## config.mk

```make
export PLATFORM = asap7
export DESIGN_NAME = serial_frame_receiver
export DESIGN_NICKNAME = d
export VERILOG_FILES = /design/src/rtl/serial_frame_pkg.sv /design/src/rtl/serial_frame_receiver_out_reg.sv /design/src/rtl/serial_frame_receiver.sv
export SDC_FILE = /design/constraint.sdc
export NUM_CORES = 1
export LEC_CHECK = 0
export BUFFER_PORTS_ARGS = -buffer_cell BUFx2_ASAP7_75t_R
export CAP_MARGIN = 30
export CORE_ASPECT_RATIO = 1.1
export CORE_MARGIN = 2.5
export CORE_UTILIZATION = 40
export CORNER = TC
export DETAILED_ROUTE_END_ITERATION = 8
export PLACE_DENSITY_LB_ADDON = 0.1
export RECOVER_POWER = 25
export SETUP_SLACK_MARGIN = 15.0
export SYNTH_ARGS = -nofsm -noshare
export SYNTH_HDL_FRONTEND = slang
export SYNTH_SLANG_ARGS = --single-unit
```

## constraint.sdc

```tcl
# times in ps, capacitances in fF
create_clock -name CLK -period 460 [get_ports CLK]
set_clock_uncertainty 5 [all_clocks]
set_input_delay 92 -clock CLK [delete_from_list [all_inputs] [get_ports CLK]]
set_output_delay 92 -clock CLK [all_outputs]
set_load 2 [all_outputs]
```

## src/rtl/serial_frame_pkg.sv

```systemverilog
// rtl/serial_frame_pkg.sv - shared types and constants for the serial frame receiver
package serial_frame_pkg;

  typedef enum logic [1:0] {
    IDLE = 2'd0,
    DATA = 2'd1,
    STOP = 2'd2
  } state_e;

  localparam logic START_BIT = 1'b1;
  localparam logic STOP_BIT  = 1'b0;

  function automatic int cnt_w(input int width);
    return $clog2(width);
  endfunction

endpackage

```

## src/rtl/serial_frame_receiver_out_reg.sv

```systemverilog
// rtl/serial_frame_receiver_out_reg.sv - one-entry valid/ready holding register (module serial_out_reg)
module serial_out_reg #(
  parameter int WIDTH = 8
) (
  input  logic             CLK,
  input  logic             ASYNCRESETN,
  input  logic             push,
  input  logic [WIDTH-1:0] push_data,
  input  logic             O_ready,
  output logic [WIDTH-1:0] O_data,
  output logic             O_valid,
  output logic             accepted
);

  logic [WIDTH-1:0] data_q;
  logic             valid_q;
  logic             load;

  // Room exists when empty or when the held word leaves on this same edge.
  assign accepted = !valid_q || O_ready;
  assign load     = push && accepted;

  // Load a new word, otherwise drop valid once the consumer takes the word.
  always_ff @(posedge CLK or negedge ASYNCRESETN) begin
    if (!ASYNCRESETN) begin
      data_q  <= '0;
      valid_q <= 1'b0;
    end else if (load) begin
      data_q  <= push_data;
      valid_q <= 1'b1;
    end else if (valid_q && O_ready) begin
      valid_q <= 1'b0;
    end
  end

  assign O_data  = data_q;
  assign O_valid = valid_q;

endmodule

```

## src/rtl/serial_frame_receiver.sv

```systemverilog
// rtl/serial_frame_receiver.sv - serial frame receiver top; MAGMA_INLINE_ASSERT_EN enables inline SVA
module serial_frame_receiver
  import serial_frame_pkg::*;
#(
  parameter int WIDTH = 8
) (
  input  logic             CLK,
  input  logic             ASYNCRESETN,
  input  logic             I,
  output logic [WIDTH-1:0] O_data,
  output logic             O_valid,
  input  logic             O_ready,
  output logic             frame_err,
  output logic             overrun,
  output logic             busy
);

  localparam int CW = cnt_w(WIDTH);

  state_e           state_q, state_d;
  logic [CW-1:0]    cnt_q, cnt_d;
  logic [WIDTH-1:0] shift_q, shift_d;
  logic             frame_err_q, frame_err_d;
  logic             overrun_q, overrun_d;
  logic             push;
  logic             accepted;

  // Frame FSM: start detect, LSB-first data shift, stop-bit check.
  always_comb begin
    state_d     = state_q;
    cnt_d       = cnt_q;
    shift_d     = shift_q;
    frame_err_d = 1'b0;
    overrun_d   = 1'b0;
    push        = 1'b0;
    case (state_q)
      IDLE: begin
        if (I == START_BIT) begin
          state_d = DATA;
          cnt_d   = '0;
        end
      end
      DATA: begin
        shift_d[cnt_q] = I;
        if (cnt_q == CW'(WIDTH - 1)) begin
          state_d = STOP;
          cnt_d   = '0;
        end else begin
          cnt_d = cnt_q + 1'b1;
        end
      end
      STOP: begin
        state_d = IDLE;
        if (I == STOP_BIT) begin
          push      = 1'b1;
          overrun_d = !accepted;
        end else begin
          frame_err_d = 1'b1;
        end
      end
      default: state_d = IDLE;
    endcase
  end

  // State, counter, shift register and registered error pulses.
  always_ff @(posedge CLK or negedge ASYNCRESETN) begin
    if (!ASYNCRESETN) begin
      state_q     <= IDLE;
      cnt_q       <= '0;
      shift_q     <= '0;
      frame_err_q <= 1'b0;
      overrun_q   <= 1'b0;
    end else begin
      state_q     <= state_d;
      cnt_q       <= cnt_d;
      shift_q     <= shift_d;
      frame_err_q <= frame_err_d;
      overrun_q   <= overrun_d;
    end
  end

  serial_out_reg #(
    .WIDTH(WIDTH)
  ) u_out_reg (
    .CLK        (CLK),
    .ASYNCRESETN(ASYNCRESETN),
    .push       (push),
    .push_data  (shift_d),
    .O_ready    (O_ready),
    .O_data     (O_data),
    .O_valid    (O_valid),
    .accepted   (accepted)
  );

  assign frame_err = frame_err_q;
  assign overrun   = overrun_q;
  assign busy      = (state_q == DATA) || (state_q == STOP);

`ifdef MAGMA_INLINE_ASSERT_EN
  a_hold_stable: assert property (@(posedge CLK) disable iff (!ASYNCRESETN)
    O_valid && !O_ready |=> O_valid && $stable(O_data));
  a_overrun_full: assert property (@(posedge CLK) disable iff (!ASYNCRESETN)
    overrun |-> $past(O_valid));
  a_pulse_excl: assert property (@(posedge CLK) disable iff (!ASYNCRESETN)
    !(frame_err && overrun));
  a_stop_to_idle: assert property (@(posedge CLK) disable iff (!ASYNCRESETN)
    state_q == STOP |=> state_q == IDLE);
`else
`endif

endmodule

```

Yosys cells after proc, flatten, opt, wreduce, memory -nomap -nowiden
Index checks and enable logic that the tools add are counted.
{"block": "totals", "ff_bits": 24, "latchBits": 0, "ram_bits": 0, "mem_bits_ro": 0, "input_bits": 4, "wordCells": 45, "mem_count": 0}
{"block": "classes", "n_addsub": 1, "mul": 0, "div_mod_pow": 0, "order_cmp": 2, "n_eq_ne": 5, "shifts": 0, "muxes": 18, "bitwise_logic": 0, "reduce_logical": 12}
{"operator": "$mux W1", "count": 9}
{"operator": "$bwmux W8", "count": 1}
{"operator": "$mux W8", "count": 1}
{"operator": "$mux W3", "count": 2}
{"operator": "$pmux W3 S2", "count": 1}
{"operator": "$lt A3 B4 Y1 const B", "count": 1}
{"operator": "$mux W2", "count": 2}
{"operator": "$ne A2 B2 Y1 const B", "count": 2}
{"operator": "$pmux W2 S2", "count": 1}
{"operator": "$reduce_and A2 Y1", "count": 2}
{"operator": "$reduce_bool A2 Y1", "count": 2}
{"operator": "$add A3 B1 Y3 const B", "count": 1}
{"operator": "$demux W1 S3", "count": 1}
{"operator": "$eq A3 B3 Y1 const B", "count": 1}
{"operator": "$ge A3 B1 Y1 const B", "count": 1}
{"operator": "$logic_and A1 B1 Y1", "count": 3}
{"operator": "$eq A2 B1 Y1 const B", "count": 1}
{"operator": "$eq A2 B2 Y1 const B", "count": 1}
{"operator": "$logic_not A1 Y1", "count": 2}
{"operator": "$logic_not A2 Y1", "count": 1}
{"operator": "$logic_or A1 B1 Y1", "count": 2}

Logic depth before layout (Yosys ltp)
Gate-level depths: netlist of run 1.
{"block": "depth", "word_depth": 6, "depth_mapped": 5, "ltp_nobuf": 4}

Hierarchy
Synthesis of run 1 repeated with hierarchy kept, for this count alone.
{"block": "hier_totals", "cells_unflattened": 116, "hier_area_um2": 17.860}
{"module": "serial_frame_receiver", "instances": 1, "cells_each": 73, "area_per_inst_um2": 11.343}
{"module": "serial_out_reg", "instances": 1, "cells_each": 43, "area_per_inst_um2": 6.517}

Worst setup path after synthesis of run 1
Ideal clock, no wire load.
{"block": "synth_timing", "path_kind": "register to output", "start": "register state_q[0]", "end": "output busy", "arrival_ps": 143.6, "slack_ps": 219.4, "path_stages_with_launch": 3, "cell_sequence": "DFFASRHQNx1 > BUFx2 > XOR2x2"}
{"block": "synth_via", "elab_chain_len": 2}
{"element": "from (decl)", "line": "serial_frame_receiver.sv:20", "source": "state_e state_q, state_d;"}
{"element": "from (signal assigned)", "line": "serial_frame_receiver.sv:74", "source": "state_q <= state_d;"}
{"element": "$eq A2 B1 Y1 or $eq A2 B2 Y1 (tied branches)", "line": "serial_frame_receiver.sv:97", "source": "assign busy = (state_q == DATA) || (state_q == STOP);"}
{"element": "$logic_or A1 B1 Y1 (*)", "line": "serial_frame_receiver.sv:97"}
{"element": "to (decl)", "line": "serial_frame_receiver.sv:15", "source": "output logic busy"}
Mark *: on every way between the ends. The rest lies on a longest branch, timed or not.

Worst setup path in the final report of run 1
Same ends and word-level chain as after synthesis.

==> results by group, run 1 <==
Routing
  – Count of unresolved DRC violations after routing: 0
  – Number of routed nets with antenna violations: 0
  – Mean number of vias per cell: 5.54
  – Final Routed Wirelength: 281 µm
  – Drt wl/cell: 1.46 µm
  – DRT iter0 DRCs: 66
  – Number of detailed-routing iterations run before antenna repair: 2
  – Routed vias: 1070

Final layout
  – Final-layout fill cell count: 233
  – N_diodes: 0
  – Number of nets in the layout: 150
  – Final non-filler cell total: 193
  – Final design area excluding fillers: 20.0 µm²
  – Share of the core filled with cells in the final layout: 0.506
  – Ratio of cells with drive above 1 in the final layout: 0.234
  – Growth of design area from synthesis to finish: 18.8%

STA
  – Total setup violations reported at the end of the flow: 0
  – Maximum frequency from static timing analysis: 3080 MHz
  – Post-layout min period: 324 ps
  – Hold Worst Slack: 44.3 ps
  – Transition time at the pin with the least slew margin: 105 ps
  – Count of pins over their slew limit: 0
  – Max_slew headroom: 0.672
  – Portion of the clock cycle consumed by the worst path in the final layout: 0.705
  – RSZ-0062 raised after global routing: no
  – Least setup slack across all paths after layout: 136 ps
  – Setup_tns: 0 ps
  – Final number of hold-violating endpoints: 0

Worst setup path
  – Reg-to-Reg Start: state_q[0]
  – Gate family responsible for the most delay along the worst path: flip-flops
  – Required time of the critical path: 363 ps
  – Worst setup path category: reg -> out
  – Worst path slowest cell: DFFASRHQNx1_ASAP7_75t_R
  – Setup slack of the worst register-to-register path: 203 ps
  – Critical register-to-register path endpoint: u_out_reg.O_data[1]
  – Critical Path Sink Type: output port
  – Critical Path Sink: busy
  – Largest stage delay, worst path: 106 ps
  – Critical path buffers and inverters: 1
  – Critical Path Source Type: flip-flop
  – Number of stages on the worst setup path: 2
  – Sequence of cells on the critical path: XOR2x2 > BUFx2
  – Crit path from: state_q[0]
  – CP Data Arrival Time: 227 ps
  – Number of cells traversed by the worst register-to-register path: 4
  – Critical Path Fanout Max: 14

Clock network
  – H-tree Lvls: 1
  – Number of instances resized during post-cts repair: 0
  – Number of buffers created by CTS: 3
  – Maximum root-to-sink buffer count: 2
  – TritonCTS clock tree: built
  – Sink count of the clock tree: 24
  – # hold bufs at CTS: 0
  – Clock transition at the registers of the reported paths: 39 ps
  – Clock root buffer: BUFx2_ASAP7_75t_R
  – Later-pin clock latency in the skew report: 49 ps
  – Post-CTS setup buffer count: 0

Die
  – Cell Rows: 24
  – Floorplan die height: 11.8 µm
  – Core Box Area: 39.5 µm²
  – Die width: 11.2 µm
  – Boundary Pins: 16
  – Die footprint: 132 µm²
  – Initial core utilization: 0.426

Outcome
  – Result of the run: finished clean

Synth
  – Share of the synthesized area in the top cell type: 0.541
  – Post-synthesis instance area: 16.8 µm²
  – Average cell area after synthesis: 0.152 µm²
  – Async SR Flop Fraction: 1.00
  – Unique masters post-synth: 25
  – List of most frequent post-synthesis cells: DFFASRHQNx1_ASAP7_75t_R, INVx1_ASAP7_75t_R, NOR2x1_ASAP7_75t_R, AO32x1_ASAP7_75t_R, OA21x2_ASAP7_75t_R
  – Most frequent cell after synthesis: DFFASRHQNx1_ASAP7_75t_R
  – Dominant register cell in the synthesized netlist: DFFASRHQNx1_ASAP7_75t_R
  – Number of cells produced by synthesis: 111
  – Top area cells in the synthesized netlist: DFFASRHQNx1_ASAP7_75t_R, NOR2x1_ASAP7_75t_R, AO32x1_ASAP7_75t_R, OA21x2_ASAP7_75t_R, INVx1_ASAP7_75t_R
  – Post-synthesis sequential area ratio: 0.541
  – Library cell with the largest summed area after synthesis: DFFASRHQNx1_ASAP7_75t_R
  – YS warnings: 1
  – Synthesis-stage register bit count: 24

Place
  – Minimum setup slack after placement: 195 ps
  – DPL Wire Length: 214 µm
  – DP Area: 19.6 µm²
  – Routability cong.: 0.480
  – Port-buffer cells: 15
  – Number of cells in the design after placement: 189

GRT
  – Total overflow reported by the global router: 0
  – Vias in the first global route: 963
  – Largest net degree at the start of global routing: 25
  – First-pass GRT wire length: 454 µm
  – Overall track demand over capacity in global routing: 0.0270

Power
  – Clock power share: 0.138
  – Largest vdd supply drop: 1.69 mV
  – Post-route total power: 0.232 mW
  – Reported leakage power: 11.9 nW
  – Pwr dens: 11600 nW/µm²
  – Net Sw Frac: 0.371
  – Net switching power figure: 0.0861 mW
  – Flop pwr share: 0.468
  – Internal cell power: 0.146 mW
  – Power share of the combinational group: 0.394

Min path
  – Class of the tightest hold or removal check: in -> async

Job
  – Max-Cap Viols: 0
## layout make-up
class / instances / area, µm² / area share
Sequential cell: 24 / 9.10 / 0.455
Tap cell: 48 / 1.40 / 0.0700
Multi-Input combinational cell: 60 / 6.15 / 0.308
Clock buffer: 4 / 0.394 / 0.0197
Inverter: 18 / 0.802 / 0.0401
Timing Repair Buffer: 15 / 1.09 / 0.0547
Tie cell: 24 / 1.05 / 0.0525
## how the worst min path moves through the flow
stage / cells after the start / slack, ps / start / endpoint
final: 1 / 44 / ASYNCRESETN / u_out_reg.O_data[4]
after global placement: 2 / 63 / u_out_reg.O_data[1] / u_out_reg.O_data[1]
after detailed placement: 2 / 63 / u_out_reg.O_data[6] / u_out_reg.O_data[6]
after CTS: 1 / 47 / ASYNCRESETN / u_out_reg.O_data[2]
after floorplan: 2 / 65 / shift_q[1] / shift_q[1]
after global routing: 1 / 45 / ASYNCRESETN / u_out_reg.O_data[5]
## power by group through the flow
stage	logic (mW)	clock network [mW]	registers [mW]
detailed placement	0.0924	0	0.111
global route	0.0977	0.0345	0.111
finish	0.0915	0.0321	0.109
floorplan	0.0936	0	0.0980
global placement	0.0920	0	0.110
CTS	0.0928	0.0329	0.109
## state kept, by name, summed over array words and instances, names as in the netlist
signal / flops
shift_q: 8
u_out_reg.O_data: 8
cnt_q: 3
state_q: 2
frame_err: 1
overrun: 1
u_out_reg.O_valid: 1
## metal layers
| metal | wire length (µm) | share of wire | global-route usage |
|---|---|---|---|
| M2 | 113 | 0.40 | 0.0557 |
| M3 | 143 | 0.51 | 0.0547 |
| M4 | 15 | 0.053 | 0.0104 |
| M5 | 8 | 0.028 | 0.0100 |
| M6 | 0 | 0 | 0 |
| M7 | 0 | 0 | 0 |
## cells by family after synthesis
group | after synthesis | share of synthesized area
flops | 24 | 0.541
xor+xnor | 1 | 0.00953
buf+inv | 26 | 0.0910
other cells | 1 | 0.00260
simple gates | 36 | 0.209
compound gates | 23 | 0.147
## cell usage in the layout, fill, tap and decap left out
cell type and n:
DFFASRHQNx1_ASAP7_75t_R 24, TIEHIx1_ASAP7_75t_R 24, BUFx2_ASAP7_75t_R 18, INVx1_ASAP7_75t_R 17, NOR2x1_ASAP7_75t_R 11, OA21x2_ASAP7_75t_R 8, AO32x1_ASAP7_75t_R 8, NAND2x1_ASAP7_75t_R 7
OR5x1_ASAP7_75t_R 6, AO21x1_ASAP7_75t_R 4, AND5x1_ASAP7_75t_R 2, OR3x1_ASAP7_75t_R 2, OAI21x1_ASAP7_75t_R 2, AND2x2_ASAP7_75t_R 2, OR4x1_ASAP7_75t_R 2, INVx2_ASAP7_75t_R 1
XOR2x2_ASAP7_75t_R 1, OR3x2_ASAP7_75t_R 1, OR2x2_ASAP7_75t_R 1, AND3x1_ASAP7_75t_R 1, OAI22x1_ASAP7_75t_R 1, OR2x6_ASAP7_75t_R 1, BUFx8_ASAP7_75t_R 1
Power figures use the tool's default switching activity.
==> run 2: changes to the inputs <==
Settings changed: ABC_AREA from default to 1.
Clock period 460 ps to 302 ps, I/O delays scaled along.
==> run 2 against run 1 <==
Against the previous run:
- clock-buffer cell count stayed put
- clock power is 54% higher
- sequential share of layout area is 5.6 points lower
- die area is 7.2% higher
- worst setup slack worse by 100 ps
- total power is 99% higher
- non-clock buffer count is 3 higher
- cell area is 14% higher
- synthesized cell count is 15% higher
- sequential cell count stayed put
- largest cell class unchanged
==> results by group, run 2 <==
GRT
  – Overall track demand over capacity in global routing: 0.0291 (+0.00209)
  – Vias in the first global route: 1076 (+12%)
  – Largest net degree at the start of global routing: 25 (unchanged)
  – First-pass GRT wire length: 534 µm (+18%)
  – Total overflow reported by the global router: 0 (unchanged)

Worst setup path
  – Critical Path Source Type: flip-flop
  – Largest stage delay, worst path: 68 ps (-38 ps)
  – Critical register-to-register path endpoint: u_out_reg.O_data[4]
  – Gate family responsible for the most delay along the worst path: flip-flops
  – Setup slack of the worst register-to-register path: 49 ps (-154 ps)
  – Number of stages on the worst setup path: 3 (+1)
  – Worst setup path category: reg -> out
  – Critical Path Fanout Max: 7 (-7)
  – Critical path buffers and inverters: 2 (+1)
  – Sequence of cells on the critical path: BUFx3 > XOR2x2 > BUFx2
  – Worst path slowest cell: DFFASRHQNx1_ASAP7_75t_R
  – Critical Path Sink Type: output port
  – Reg-to-Reg Start: cnt_q[0]
  – Required time of the critical path: 237 ps (-126 ps)
  – CP Data Arrival Time: 205 ps (-22 ps)
  – Number of cells traversed by the worst register-to-register path: 5 (+1)
  – Crit path from: state_q[0]

Final layout
  – Growth of design area from synthesis to finish: 20.0%
  – Final non-filler cell total: 222 (+15%)
  – Ratio of cells with drive above 1 in the final layout: 0.206 (-0.0286)
  – N_diodes: 0 (unchanged)
  – Highest-count cells in the layout ignoring fill and taps: INVx1_ASAP7_75t_R, DFFASRHQNx1_ASAP7_75t_R, TIEHIx1_ASAP7_75t_R
  – Final design area excluding fillers: 22.8 µm² (+14%)
  – Number of nets in the layout: 175 (+17%)
  – Share of the core filled with cells in the final layout: 0.501 (-0.00489)
  – Most common cell after layout, fill and taps aside: INVx1_ASAP7_75t_R

Place
  – DP Area: 22.3 µm² (+14%)
  – Port-buffer cells: 15 (unchanged)
  – Minimum setup slack after placement: 50.3 ps (-145 ps)
  – DPL Wire Length: 257 µm (+20%)
  – Routability cong.: 0.493 (+2.6%)
  – Number of cells in the design after placement: 217 (+15%)

Die
  – Floorplan die height: 12.2 µm (+3.6%)
  – Boundary Pins: 16 (unchanged)
  – Die width: 11.6 µm (+3.4%)
  – Die footprint: 141 µm² (+7.2%)
  – Core Box Area: 45.5 µm² (+15%)
  – Cell Rows: 26 (+8.3%)
  – Initial core utilization: 0.417 (-0.00821)

Outcome
  – Result of the run: finished clean

Min path
  – Class of the tightest hold or removal check: in -> async

STA
  – Hold Worst Slack: 14.8 ps (-29.5 ps)
  – Least setup slack across all paths after layout: 31.4 ps (-104 ps)
  – Setup_tns: 0 ps (unchanged)
  – RSZ-0062 raised after global routing: no
  – Portion of the clock cycle consumed by the worst path in the final layout: 0.896
  – Final number of hold-violating endpoints: 0 (unchanged)
  – Count of pins over their slew limit: 0 (unchanged)
  – Maximum frequency from static timing analysis: 3700 MHz
  – Post-layout min period: 271 ps
  – Transition time at the pin with the least slew margin: 105 ps (+0.558 ps)
  – Total setup violations reported at the end of the flow: 0 (unchanged)
  – Max_slew headroom: 0.671 (-0.00174)

Routing
  – Drt wl/cell: 1.43 µm (-1.9%)
  – Number of routed nets with antenna violations: 0 (unchanged)
  – Length of routed wiring on M2: 120 µm (+6.2%)
  – Routed vias: 1146 (+7.1%)
  – Final Routed Wirelength: 317 µm (+13%)
  – Count of unresolved DRC violations after routing: 0 (unchanged)
  – Routed length on M3: 163 µm (+14%)
  – Routed wire length on M4: 21 µm (+40%)
  – Mean number of vias per cell: 5.16 (-6.9%)
  – DRT iter0 DRCs: 13 (-80%)
  – Number of detailed-routing iterations run before antenna repair: 2 (unchanged)

Synth
  – Most frequent cell after synthesis: INVx1_ASAP7_75t_R
  – Dominant register cell in the synthesized netlist: DFFASRHQNx1_ASAP7_75t_R
  – YS warnings: 1 (unchanged)
  – Async SR Flop Fraction: 1.00 (unchanged)
  – Number of cells produced by synthesis: 128 (+15%)
  – Top area cells in the synthesized netlist: DFFASRHQNx1_ASAP7_75t_R, INVx1_ASAP7_75t_R, NOR3x1_ASAP7_75t_R, OAI21x1_ASAP7_75t_R, NAND3x1_ASAP7_75t_R
  – Share of the synthesized area in the top cell type: 0.479 (-0.0615)
  – Unique masters post-synth: 23 (-8.0%)
  – Post-synthesis sequential area ratio: 0.479 (-0.0615)
  – List of most frequent post-synthesis cells: INVx1_ASAP7_75t_R, DFFASRHQNx1_ASAP7_75t_R, NOR2x1_ASAP7_75t_R, NAND2x1_ASAP7_75t_R, OAI21x1_ASAP7_75t_R
  – Average cell area after synthesis: 0.148 µm² (-2.2%)
  – Post-synthesis instance area: 19.0 µm² (+13%)
  – Library cell with the largest summed area after synthesis: DFFASRHQNx1_ASAP7_75t_R
  – Synthesis-stage register bit count: 24 (unchanged)

Clock network
  – TritonCTS clock tree: built
  – Number of buffers created by CTS: 3 (unchanged)
  – Number of instances resized during post-cts repair: 0 (unchanged)
  – Later-pin clock latency in the skew report: 49 ps (about the same)
  – Sink count of the clock tree: 24 (unchanged)
  – Clock transition at the registers of the reported paths: 39 ps (about the same)
  – H-tree Lvls: 1 (unchanged)
  – Clock root buffer: BUFx2_ASAP7_75t_R
  – Maximum root-to-sink buffer count: 2 (unchanged)

Power
  – Largest vdd supply drop: 3.55 mV (+110%)
  – Post-route total power: 0.461 mW (+99%)
  – Pwr dens: 20300 nW/µm² (+74%)
  – Reported leakage power: 12.9 nW (+8.1%)

Job
  – Max-Cap Viols: 0 (unchanged)
run 2: cell types whose count changed after synthesis, sizes merged, moves of 3 or more:
cell | before | now
NAND3 | 0 | 6
AOI21 | 0 | 8
AO32 | 8 | 0
NOR3 | 0 | 7
OR5 | 6 | 0
AO21 | 4 | 8
INV | 18 | 29
OA21 | 8 | 1
BUF | 8 | 3
NAND2 | 7 | 10
OAI21 | 2 | 9
run 2: worst register-to-register path, delay by kind of cell, from the launching register on:
kind	cells	stage delay, ps
AOI/OAI and AO/OA	2	39
and+or+nand+nor	2	60
buffers and inverters	1	45
DFF	1	88
run 2: area by class of cell:
cell class	count	area (µm²)
fillers	258	22.7
multi-input cells	71	8.03
repair buffers	18	1.36
clock buffers	4	0.394
tie cells	24	1.05
flip-flops and latches	24	9.10
well taps	52	1.52
inverters	29	1.33
run 2: power by group:
part	internal, mW	switching, mW
clock	0.0214	0.0279
sequential	0.147	0.0298
combinational	0.0935	0.142
run 2: cell families after synthesis:
kind of cell | synth area share
buffers and inverters | 0.0952
XOR/XNOR | 0.00845
flip-flops | 0.479
AO/OA/AOI/OAI | 0.154
AND/OR/NAND/NOR | 0.261
other | 0.00230
run 2: repair_timing:
| item | CTS | global route |
|---|---|---|
| hold buffers | 0 | 0 |
| setup buffers | 1 | 0 |
| endpoints found under the setup margin | 1 | 0 |
| endpoints found under the hold margin | 0 | 0 |
run 2: how the worst max path moves through the flow:
stage                                      to
after detailed placement  u_out_reg.O_data[1]
after global routing                     busy
after CTS                                busy
after global placement    u_out_reg.O_data[1]
final                                    busy
after floorplan           u_out_reg.O_data[6]
run 2: metal layers:
metal	vias up	share of wire	global-route usage
M3	36	0.51	0.0600
M5	0	0.038	0.0109
M7	-	0	0
M4	16	0.066	0.0137
M2	641	0.38	0.0564
M6	0	0	0
M1	453	-	-
==> run 3: changes to the inputs <==
Settings changed: CORE_UTILIZATION 40 to 58, SLEW_MARGIN from default to 30.
==> run 3 against run 2 <==
Against the previous run:
- global-route usage up 0.55 points
- clock power about the same
- core utilization up 23 points
- register-to-register slack about the same
- die area down 19%
- worst setup slack better by 0.24 ps
- fmax about the same
- combinational power about the same
- largest power group unchanged
==> results by group, run 3 (synthesis gave the netlist of run 2 again) <==
GRT
  – Vias in the first global route: 1082 (+0.56%)
  – Overall track demand over capacity in global routing: 0.0345 (+0.00549)
  – Largest net degree at the start of global routing: 25 (unchanged)
  – First-pass GRT wire length: 517 µm (-3.2%)
  – Total overflow reported by the global router: 0 (unchanged)

Final layout
  – Most common cell after layout, fill and taps aside: INVx1_ASAP7_75t_R
  – N_diodes: 0 (unchanged)
  – Highest-count cells in the layout ignoring fill and taps: INVx1_ASAP7_75t_R, DFFASRHQNx1_ASAP7_75t_R, TIEHIx1_ASAP7_75t_R
  – Final design area excluding fillers: 22.5 µm² (-1.3%)
  – Share of the core filled with cells in the final layout: 0.734 (+0.234)
  – Ratio of cells with drive above 1 in the final layout: 0.206 (unchanged)
  – Number of nets in the layout: 175 (unchanged)
  – Growth of design area from synthesis to finish: 18.4%

Routing
  – Number of detailed-routing iterations run before antenna repair: 3 (+1)
  – Drt wl/cell: 1.48 µm (+3.7%)
  – Routed vias: 1138 (-0.70%)
  – Final Routed Wirelength: 314 µm (-0.95%)
  – Mean number of vias per cell: 5.37 (+4.0%)
  – DRT iter0 DRCs: 23 (+10)
  – Count of unresolved DRC violations after routing: 0 (unchanged)
  – Number of routed nets with antenna violations: 0 (unchanged)

STA
  – RSZ-0062 raised after global routing: no
  – Max_slew headroom: 0.689 (+0.0179)
  – Count of pins over their slew limit: 0 (unchanged)
  – Portion of the clock cycle consumed by the worst path in the final layout: 0.895 (about the same)
  – Post-layout min period: 270 ps (-0.239 ps)
  – Total setup violations reported at the end of the flow: 0 (unchanged)
  – Setup_tns: 0 ps (unchanged)
  – Transition time at the pin with the least slew margin: 99.7 ps (-5.73 ps)
  – Maximum frequency from static timing analysis: 3700 MHz (about the same)
  – Least setup slack across all paths after layout: 31.6 ps (+0.239 ps)
  – Final number of hold-violating endpoints: 0 (unchanged)

Place
  – DP Area: 22.0 µm² (-1.3%)
  – Routability cong.: 0.501 (+1.8%)
  – Port-buffer cells: 15 (unchanged)
  – DPL Wire Length: 263 µm (+2.1%)
  – Minimum setup slack after placement: 50.9 ps (+0.626 ps)

Clock network
  – Number of instances resized during post-cts repair: 0 (unchanged)
  – Clock transition at the registers of the reported paths: 41 ps (+2 ps)
  – Later-pin clock latency in the skew report: 49 ps (about the same)
  – Clock root buffer: BUFx2_ASAP7_75t_R
  – Sink count of the clock tree: 24 (unchanged)
  – TritonCTS clock tree: built
  – Maximum root-to-sink buffer count: 2 (unchanged)
  – H-tree Lvls: 1 (unchanged)
  – Number of buffers created by CTS: 3 (unchanged)

Worst setup path
  – Number of cells traversed by the worst register-to-register path: 4 (-1)
  – Critical Path Fanout Max: 7 (unchanged)
  – Setup slack of the worst register-to-register path: 48 ps (about the same)
  – Critical Path Sink Type: output port
  – Critical Path Source Type: flip-flop
  – Reg-to-Reg Start: state_q[1]
  – Worst setup path category: reg -> out
  – Required time of the critical path: 237 ps (about the same)
  – CP Data Arrival Time: 205 ps (about the same)
  – Critical register-to-register path endpoint: u_out_reg.O_data[6]

Power
  – Reported leakage power: 12.9 nW (unchanged)
  – Post-route total power: 0.463 mW (+0.44%)
  – Largest vdd supply drop: 12.3 mV (+250%)
  – Pwr dens: 20600 nW/µm² (+1.7%)

Job
  – Max-Cap Viols: 0 (unchanged)

Min path
  – Class of the tightest hold or removal check: in -> async

Die
  – Floorplan die height: 11.0 µm (-10%)
  – Cell Rows: 21 (-19%)
  – Initial core utilization: 0.620 (+0.203)
  – Boundary Pins: 16 (unchanged)
  – Core Box Area: 30.6 µm² (-33%)
  – Die width: 10.5 µm (-9.6%)
  – Die footprint: 115 µm² (-19%)

Outcome
  – Result of the run: finished clean
## run 3: cell type report
| type | instances | area (µm²) |
|---|---|---|
| sequential | 24 | 9.10 |
| timing repair buffer | 18 | 1.36 |
| fill | 173 | 8.14 |
| multi-input combinational | 71 | 8.03 |
| inverter | 29 | 1.33 |
| tap | 42 | 1.22 |
| clock buffer | 4 | 0.394 |
| tie | 24 | 1.05 |
## run 3: power by group
| part | switching (mW) | internal (mW) |
|---|---|---|
| sequential | 0.0305 | 0.147 |
| clock | 0.0280 | 0.0214 |
| combinational | 0.143 | 0.0936 |
| total | 0.201 | 0.262 |
## run 3: worst max-delay path by stage
stage	slack, ps	end	from	cells past startpoint
after CTS	31	busy	state_q[0]	3
after global placement	56	u_out_reg.O_data[1]	state_q[1]	4
after floorplan	75	u_out_reg.O_data[6]	state_q[0]	7
after global routing	24	busy	state_q[0]	3
final	32	busy	state_q[0]	3
after detailed placement	51	u_out_reg.O_data[7]	state_q[1]	4
## run 3: layer usage
metal  routed length, µm  share of wire  global-route usage  vias up
M7                     0              0                   0        -
M6                     0              0                   0        0
M5                    11          0.035              0.0125        0
M4                    32           0.10              0.0166       12
M3                   160           0.51              0.0722       55
M2                   109           0.35              0.0665      618
M1                     -              -                   -      453
## run 3: stage by stage
stage	cells	hold slack, ps
6_report	212	11.2
5_1_grt	212	11.1
4_1_cts	212	12.9
3_5_place_dp	207	64.7
3_3_place_gp	207	64.3
2_1_floorplan	151	34.2
## run 3: what timing repair did
item / in CTS / in global routing
hold buffers: 0 / 0
setup buffers: 1 / 0
endpoints found under the setup margin: 1 / 0
## run 3: worst max-delay path, stage by stage, from the launching register on
cell                     delay, ps
DFFASRHQNx1_ASAP7_75t_R         68
BUFx3_ASAP7_75t_R               31
XOR2x2_ASAP7_75t_R              36
BUFx2_ASAP7_75t_R               21
